[config.mk]
export PLATFORM = asap7
export DESIGN_NAME = uart_tx_arbiter
export DESIGN_NICKNAME = d
export VERILOG_FILES = /design/src/rtl/uart_tx_arbiter.sv
export SDC_FILE = /design/constraint.sdc
export NUM_CORES = 1
export LEC_CHECK = 0
export ABC_AREA = 1
export BUFFER_PORTS_ARGS = -buffer_cell BUFx2_ASAP7_75t_R
export CORE_MARGIN = 1
export CORE_UTILIZATION = 50
export CORNER = TC
export CTS_CLUSTER_SIZE = 16
export DETAILED_ROUTE_END_ITERATION = 16
export HOLD_SLACK_MARGIN = 6.0
export PLACE_DENSITY = 0.89
export REMOVE_ABC_BUFFERS = 1
export SYNTH_ARGS = -nofsm -noshare
export SYNTH_HDL_FRONTEND = slang
export SYNTH_SLANG_ARGS = --single-unit
[constraint.sdc]
# times in ps, capacitances in fF
create_clock -name clk -period 290 [get_ports clk]
set_input_delay 87 -clock clk [delete_from_list [all_inputs] [get_ports clk]]
set_output_delay 87 -clock clk [all_outputs]
set_load 1 [all_outputs]
[src/rtl/uart_tx_arbiter.sv]
// uart_tx_arbiter
//   Shares one UART transmitter among NUM_REQ byte-stream requesters.
//   Round-robin arbitration at message granularity: once a requester wins
//   with a non-last byte it owns the transmitter until its `last` byte.
//   A one-entry registered output stage feeds tx_data/tx_valid.
//
//   Optional feature: define UART_TX_ARB_LOCK_TIMEOUT_EN to release a lock
//   whose owner has been idle for LOCK_TIMEOUT cycles. Without the macro a
//   lock is held until the owner's `last` byte.
module uart_tx_arbiter #(
    parameter int NUM_REQ      = 2,
    parameter int LOCK_TIMEOUT = 100000
) (
    input  logic                 clk,
    input  logic                 rst,
    input  logic [NUM_REQ*8-1:0] req_data,
    input  logic [NUM_REQ-1:0]   req_valid,
    input  logic [NUM_REQ-1:0]   req_last,
    output logic [NUM_REQ-1:0]   req_ready,
    output logic [7:0]           tx_data,
    output logic                 tx_valid,
    input  logic                 tx_ready,
    output logic [NUM_REQ-1:0]   grant,
    output logic                 busy
);

    localparam int IDX_W = $clog2(NUM_REQ);

    typedef enum logic {
        IDLE,
        LOCKED
    } state_t;

    state_t           state;
    logic [IDX_W-1:0] ptr;
    logic [IDX_W-1:0] owner;
    logic [IDX_W-1:0] win_idx;
    logic [IDX_W-1:0] sel;
    logic             win_found;
    logic             sel_en;
    logic             sel_last;
    logic [7:0]       sel_data;
    logic             space;
    logic             xfer;

`ifdef UART_TX_ARB_LOCK_TIMEOUT_EN
    localparam int CNT_W = $clog2(LOCK_TIMEOUT + 1);
    logic [CNT_W-1:0] idle_cnt;
`endif

    if (NUM_REQ < 2 || NUM_REQ > 8 || LOCK_TIMEOUT < 1) begin : g_param_check
        $error("uart_tx_arbiter: NUM_REQ must be 2..8 and LOCK_TIMEOUT >= 1");
    end

    // Circular priority scan starting just after the previous message owner.
    always_comb begin
        // NOTE: every variable assigned in a combinational block gets a
        // default first, otherwise paths that skip it infer a latch.
        win_found = 1'b0;
        win_idx   = '0;
        for (int k = 1; k <= NUM_REQ; k++) begin
            if (!win_found && req_valid[(int'(ptr) + k) % NUM_REQ]) begin
                win_found = 1'b1;
                win_idx   = IDX_W'((int'(ptr) + k) % NUM_REQ);
            end
        end
    end

    // Select the one requester allowed to hand over a byte this cycle.
    always_comb begin
        space     = !tx_valid || tx_ready;
        sel       = (state == LOCKED) ? owner : win_idx;
        sel_en    = (state == LOCKED) || win_found;
        sel_data  = req_data[8*int'(sel) +: 8];
        sel_last  = req_last[sel];
        xfer      = !rst && sel_en && space && req_valid[sel];
        req_ready = '0;
        if (!rst && sel_en && space) begin
            req_ready[sel] = 1'b1;
        end
    end

    assign busy = (state == LOCKED) || tx_valid;

    // Output register, lock state machine and round-robin pointer.
    always_ff @(posedge clk) begin
        // NOTE: sequential state is updated with non-blocking assignments so
        // every register samples the pre-edge values of the others.
        if (rst) begin
            state    <= IDLE;
            ptr      <= IDX_W'(NUM_REQ - 1);
            owner    <= '0;
            grant    <= '0;
            tx_valid <= 1'b0;
            tx_data  <= 8'h00;
`ifdef UART_TX_ARB_LOCK_TIMEOUT_EN
            idle_cnt <= '0;
`endif
        end else begin
            // Drain first; a load in the same cycle overrides and keeps valid high.
            if (tx_valid && tx_ready) begin
                tx_valid <= 1'b0;
            end
            if (xfer) begin
                tx_valid <= 1'b1;
                tx_data  <= sel_data;
            end

            case (state)
                IDLE: begin
                    if (xfer) begin
                        ptr <= sel;
                        if (!sel_last) begin
                            state <= LOCKED;
                            owner <= sel;
                            grant <= NUM_REQ'(1) << sel;
`ifdef UART_TX_ARB_LOCK_TIMEOUT_EN
                            idle_cnt <= '0;
`endif
                        end
                    end
                end
                LOCKED: begin
                    if (xfer) begin
`ifdef UART_TX_ARB_LOCK_TIMEOUT_EN
                        idle_cnt <= '0;
`endif
                        if (sel_last) begin
                            state <= IDLE;
                            grant <= '0;
                            ptr   <= owner;
                        end
                    end
`ifdef UART_TX_ARB_LOCK_TIMEOUT_EN
                    else if (!req_valid[owner]) begin
                        // The count reaches LOCK_TIMEOUT on this edge; the
                        // following cycle is already IDLE.
                        idle_cnt <= idle_cnt + 1'b1;
                        if (idle_cnt == CNT_W'(LOCK_TIMEOUT - 1)) begin
                            state <= IDLE;
                            grant <= '0;
                            ptr   <= owner;
                        end
                    end
`endif
                end
            endcase
        end
    end

endmodule

==> results of run 1 <==
[layer usage]
layer	GRT usage, %	part of all wire (%)
M3	14.15	48
M7	0	0
M5	1.962	3.1
M2	15.04	36
M4	3.088	13
M6	0	0
[through the flow]
step	instances	cell area (um2)
after floorplan	104	12.38
after global placement	187	17.13
after detailed placement	187	17.13
after CTS	193	17.66
after global routing	194	17.82
final	194	17.82
[where the power goes]
group	internal (mW)	leakage (nW)	switching [mW]
Combinational	0.0249	12.3	0.0269
Clock	0.0169	0.341	0.0186
Sequential	0.0631	3.12	0.00295
[cell type report]
class / count / area, um2
clock buffers: 4 / 0.3353
flip-flops and latches: 14 / 4.082
inverters: 19 / 1.006
multi-input cells: 71 / 7.407
well taps: 36 / 1.050
repair buffers: 50 / 3.937
fillers: 144 / 6.853
[flip-flops by register name (all words and copies together), names as in the netlist]
name	count
grant	2
owner	1
ptr	1
state	1
tx_data	8
tx_valid	1
[Yosys cell counts]
master    count
INVx1        15
INVx3         1
DFFHQNx1     14
INVx5         1
INVx6         1
BUFx12f       1
BUFx6f        1
BUFx2         2
NOR2x2        1
OA21x2        2
NOR2x1        8
OR3x1         1
NAND3x1       2
INVx2         1
AND2x2       10
NAND2x1       9
AOI21x1      16
AO21x1        9
OAI21x1      13
BUFx8         1
[cells by family after synthesis]
logic type             after synthesis  synth area share, %
and+or+nand+nor                     31                22.25
DFF                                 14                31.15
buffers and inverters               24                13.24
AOI/OAI and AO/OA                   40                33.37
[repair_timing]
item                       in CTS  in global routing
gates cloned                    0                  0
resized for setup               1                  3
setup endpoints to repair       2                  3
setup buffers                   2                  2
pin swaps                       3                  2
[path summary, 6_finish.rpt]
check,cells past startpoint,endpoint,slack (ps)
max reg2reg,9,owner,10
min,1,tx_data[4],52
max,6,req_ready[0],-18
min reg2reg,1,tx_data[4],52
==> results.md, run 1 <==
- The run finished, with violations left.
- The checks that failed: setup timing.
- The number of setup violations in the final report is 2.
- The number of slew-limit violations in the final report came to 0.
- The hold path startpoint is tx_data[4].
- The residual DRC count is 0.
- The largest fanout on the critical path is 6.
- At the pin with the least slew margin, the transition time is 95.24 ps.
- The overall overflow remaining after global route is 0.
- The average routed wire per standard cell is 1.345 um.
- Clock-pin slew was measured on the worst setup and hold paths at 26 ps.
- For this design the static power due to leakage is 15.75 nW.
- Buffers placed on the I/O ports in this run total 36.
- The core region is 24.67 um2.
- For this run, the number of Yosys warnings is 1.
- The cell area that synthesis handed to floorplanning was 13.11 um2.
- DFFHQNx1 takes more of the synthesized area than any other cell.
- STA classifies the critical path endpoint as a primary output.
- The distinct cell type count of the synthesized netlist is 20.
- The proportion of layout cells with a drive suffix above 1 is 45.57%.
- For this design, the slowest cell found on the critical path is DFFHQNx1.
- Hold repair after CTS inserted 0 buffers.
- The maximum vdd drop is 4.349 mV.
- The area of the die is 50.69 um2.
- The routed design has 261 um of wire.
- The aggregate global-route resource usage is 7.059%.
- After synthesis, the cell types taking the most area are DFFHQNx1, AOI21x1, OAI21x1.
- In this run the tightest slew margin relative to its limit is 70.24%.
- After synthesis, the mean cell area works out to 0.1202 um2.
- Entering global routing, the biggest net connects 17 pins.
- The part of the Yosys area used for sequential elements is 31.15%.
- At the end of the flow, the number of nets in the layout was 182.
- The cell sitting at the root of the clock tree is a BUFx2.
- The power after layout is 153.5 uW.
- The first global-routing pass estimated 460 um of wire.
- Synthesis produced a netlist whose cell count is 109.
- The starting density of the core is 53.13%.
- Derived from the worst setup path, the maximum achievable clock frequency is 3249 MHz.
- The routed length on M2 is 93 um.
- The DRC marker count from the first detailed-route iteration is 12.
- The final clock skew is 3.219 ps.
- The final critical-path setup slack is -17.77 ps.
- TritonCTS built the clock tree.
- Prior to clock tree synthesis, the placed netlist has a worst setup slack of -11.51 ps.
- Routability-driven placement finished with a final weighted congestion of 0.4677.
- The row count is 18.
- The growth of design area from synthesis to finish is 35.93%.
- Max-cap violations in this run came to 0.
- The critical path goes through BUFx6f > INVx5 > OR3x1 > NAND2x1 > NOR2x1 > BUFx3.
- For this design, the sink count on the clock tree is 14.
- The routed length on M3 is 125 um.
- Pin placement for this block handled 37 I/O pins.
- The critical path contains buffers and inverters numbering 3 combined.
- The final critical-path required period is 307.8 ps.
- The power per unit of standard cell area is 8613 nW/um2.
- The worst setup path is launched from a flip-flop.
- The maximum level of the CTS H-tree is 1.
- The largest stage delay on the critical path is 57 ps.
- In the finished design, the share of the clock period the worst path needs comes to 106.1%.
- The type of the worst min-delay path is reg -> reg.
- Data on the critical path arrives at its endpoint at 221 ps.
- The final count of hold timing violations is 0.
- 0 antenna diodes ended up in the layout.
- The share of the synthesized area in the top cell type is 31.15%.
- Detailed routing inserted a total of 1046 vias.
- The flip-flop and latch count after synthesis is 14.
- The clock latency reported for the late side of the worst-skew pair is 43 ps.
- The startpoint of the worst setup timing path is state.
- The iteration count of the initial detailed-routing pass is 2.
- The leading cell type in the layout, fill and taps excluded is BUFx2.
- Setup repair after global routing could not meet its margin everywhere.
- Detailed routing placed a total of 33 um of wire on M4.
- The via count of the first global-routing pass was 1078.
- The type of the setup path with the least slack is reg -> out.
- The chip width is 7.120 um.
- Leaving out fill and tap cells, the most frequent cells in the layout are BUFx2, AOI21x1, INVx1, BUFx3, DFFHQNx1.
- Across all hold checks on the routed design, the worst slack comes to 52.15 ps.
- The final-layout setup total negative slack is -33.05 ps.
- Data on the critical path is required at its endpoint by 203 ps.
- Dividing the detail-routed via count by the number of cells gives 5.392.
- Measured along the y axis, the die boundary spans 7.120 um.
- The final core utilization is 72.22%.
- Counting the buffers created by CTS gives 3.
- The cell family contributing the most delay on the critical path is simple AND/OR/NAND/NOR gates.
- The maximum root-to-sink buffer count is 2.
- The number of antenna-violating nets in the routed design is 0.
- The post-detailed-placement half-perimeter wirelength is 225.4 um.
- The start of the worst register-to-register path is state.
Power figures use the tool's default switching activity.
==> run 2, diff against run 1 <==
clock period = 320 ps   (was 290 ps; I/O delays follow)
==> results.md, run 2 (same netlist as run 1, synthesis figures left out) <==
- The run finished, with violations left.
- The checks that failed: setup timing.
- The type of the setup path with the least slack is reg -> out.
- The starting density of the core is 53.13% (unchanged).
- The proportion of layout cells with a drive suffix above 1 is 44.52% (-1.1 points).
- The final clock skew was 2.406 ps (-0.8136 ps).
- The residual DRC count is 0 (unchanged).
- The chip width came to 7.120 um (unchanged).
- The row count is 18 (unchanged).
- Setup repair after global routing could not meet its margin everywhere.
- The per-cell via count in the routed design is 5.592 (+3.7%).
- The max-capacitance violation count came to 0 (unchanged).
- The final critical-path setup slack came to -0.3849 ps (+17.38 ps).
- The average routed wire per standard cell came to 1.366 um (+1.6%).
- The total of buffers placed on input and output ports is 36 (unchanged).
- The maximum root-to-sink buffer count is 2 (unchanged).
- The number of setup violations in the final report is 1 (-1).
- The type of the worst min-delay path is reg -> reg.
- The first-pass GRT wire length was 434 um (-5.7%).
- The largest net degree at the start of global routing is 17 (unchanged).
- The sequential cell area is 4.097 um2 (+0.36%).
- The count of antenna diodes in the layout came to 0 (unchanged).
- The critical path ends at req_ready[0].
- The final core utilization was 70.39% (-1.8 points).
- The flip-flop count of the largest register, all copies and words added is 8 (unchanged).
- The via count of the first global-routing pass came to 1004 (-6.9%).
- The buffering stage count on the worst path with inverters included is 2 (-1).
- In this run the critical register-to-register path is launched from state.
- The startpoint type of the worst setup path is a flip-flop.
- In the final layout, the registers with the most flip-flops are tx_data (8), grant (2).
- The total routed wirelength was 261 um (unchanged).
- The height of the die is 7.120 um (unchanged).
- The worst setup slack for register-to-register paths came to 27 ps (+18 ps).
- The depth of the critical timing path with buffers and inverters included came to 5 (-1).
- The clock-pin slew of the registers on the worst-case setup and hold paths is 24 ps (-2 ps).
- Derived from the worst setup path, the maximum achievable clock frequency is 3121 MHz.
- The headroom to the max-slew limit is 72.33% (+2.1 points).
- The DRC marker count from the first detailed-route iteration was 11 (-1).
- The end of the worst register-to-register path is grant[0].
- The largest stage delay on the critical path is 79 ps (+22 ps).
- The overall overflow remaining after global route was 0 (unchanged).
- The maximum vdd drop came to 3.279 mV (-25%).
- The transition at the pin with the smallest max-transition slack is 88.55 ps (-6.689 ps).
- In the layout the commonest cells are BUFx2, AOI21x1, INVx1.
- The number of filler cells placed in the layout is 135 (-6.3%).
- The aggregate global-route resource usage is 6.716% (-0.34 points).
- The worst path arrival time is 224 ps (+4 ps).
- The growth of design area from synthesis to finish is 32.48%.
- The iteration count of the initial detailed-routing pass was 2 (unchanged).
- The final weighted congestion of routability-driven global placement is 0.4857 (+3.8%).
- The maximum level of the CTS H-tree is 1 (unchanged).
- The area after detailed placement is 16.40 um2 (-4.3%).
- The post-route fraction of the period consumed by the critical path is 100.1%.
- The clock latency reported for the late side of the worst-skew pair was 41 ps (about the same).
- The pre-CTS worst setup slack is 2.948 ps (+14.45 ps).
- The area of the die is 50.69 um2 (unchanged).
- The routed via count was 1068 (+2.1%).
- The leading cell type in the layout, fill and taps excluded is BUFx2.
- The total leakage power is 15.23 nW (-3.3%).
- The kind of end point of the critical path is a primary output.
- The most critical setup path has its startpoint at state.
- The number of cells traversed by the worst hold path is 1 (unchanged).
- The worst endpoint required time came to 224 ps (+21 ps).
- The number of antenna-violating nets in the routed design is 0 (unchanged).
- The multi-input gate area in the final layout is 7.290 um2 (-1.6%).
- The final count of hold timing violations is 0 (unchanged).
- For this design, the slowest cell found on the critical path is DFFHQNx2.
- The area of all placed cells without fillers is 17.36 um2 (-2.5%).
- The final-layout setup total negative slack was -0.3849 ps (+32.66 ps).
- The critical path goes through INVx5 > OR3x1 > NAND2x1 > NOR2x1 > BUFx3.
- The CTS tree is built.
- The number of CTS-inserted buffers came to 3 (unchanged).
- The core outline area is 24.67 um2 (unchanged).
- The register with the most flip-flops in the final layout is tx_data.
- The sink count of the clock tree is 14 (unchanged).
- The post-detailed-placement half-perimeter wirelength is 216.8 um (-3.8%).
- The number of slew-limit violations in the final report is 0 (unchanged).
- The top-level port count is 37 (unchanged).
- The power per unit of standard cell area is 7525 nW/um2 (-13%).
- Broken down by cell family, the worst path's largest delay share belongs to flip-flops.
- The number of nets at the end of the flow is 180 (-1.1%).
- The final critical-path required period is 320.4 ps.
- The root buffer selected by CTS is BUFx2.
- The length in cells of the worst reg-to-reg path is 8 (-1).
- The largest fanout on the critical path was 5 (-1).
==> run 2: final cells by class <==
type                       instances  share of cell area [%]
timing repair buffer              48                   21.33
sequential                        14                   23.59
inverter                          19                   5.793
multi-input combinational         71                   41.98
clock buffer                       3                   1.259
tap                               36                   6.045
==> run 2: through the flow <==
step           cells  hold slack, ps  power [mW]
2_1_floorplan    104           51.36     0.09003
4_1_cts          188           52.57      0.1299
5_1_grt          191           53.01      0.1351
3_3_place_gp     180           52.41      0.1037
6_report         191           51.83      0.1307
3_5_place_dp     180           52.95      0.1045
==> run 2: worst register-to-register path, stage by stage, from the launching register on <==
cell      delay, ps
DFFHQNx2         82
BUFx3            30
NAND2x1          14
OAI21x1          20
NAND2x1          20
AOI21x1          37
NAND2x1          46
OAI21x1          18
AOI21x1          13
==> run 2: routing by layer <==
layer,vias to the layer above,routed length (um),global-route usage (%)
M7,-,0,0
M6,0,0,0
M5,0,9,2.218
M4,21,31,3.422
M3,58,125,13.65
M2,551,94,13.38
M1,438,-,-
==> run 2: worst min path at each step <==
stage / start / end / slack (ps)
2_1_floorplan: tx_data[0] / tx_data[0] / 51
3_3_place_gp: tx_data[2] / tx_data[2] / 52
3_5_place_dp: tx_data[3] / tx_data[3] / 53
4_1_cts: tx_data[3] / tx_data[3] / 53
5_1_grt: tx_data[4] / tx_data[4] / 53
6_report: tx_data[4] / tx_data[4] / 52
==> run 2: power by group <==
part | switching [mW] | total, mW | internal [mW]
combinational | 0.0236 | 0.0449 | 0.0213
clock | 0.0156 | 0.0253 | 0.00973
sequential | 0.00317 | 0.0604 | 0.0573
==> run 2: timing repair <==
| item | CTS | global route |
|---|---|---|
| pin swaps | 2 | 3 |
| setup endpoints to repair | 2 | 2 |
| resized for setup | 3 | 0 |
| hold buffers | 0 | 0 |
| hold endpoints to repair | 0 | 0 |
| setup buffers | 5 | 3 |
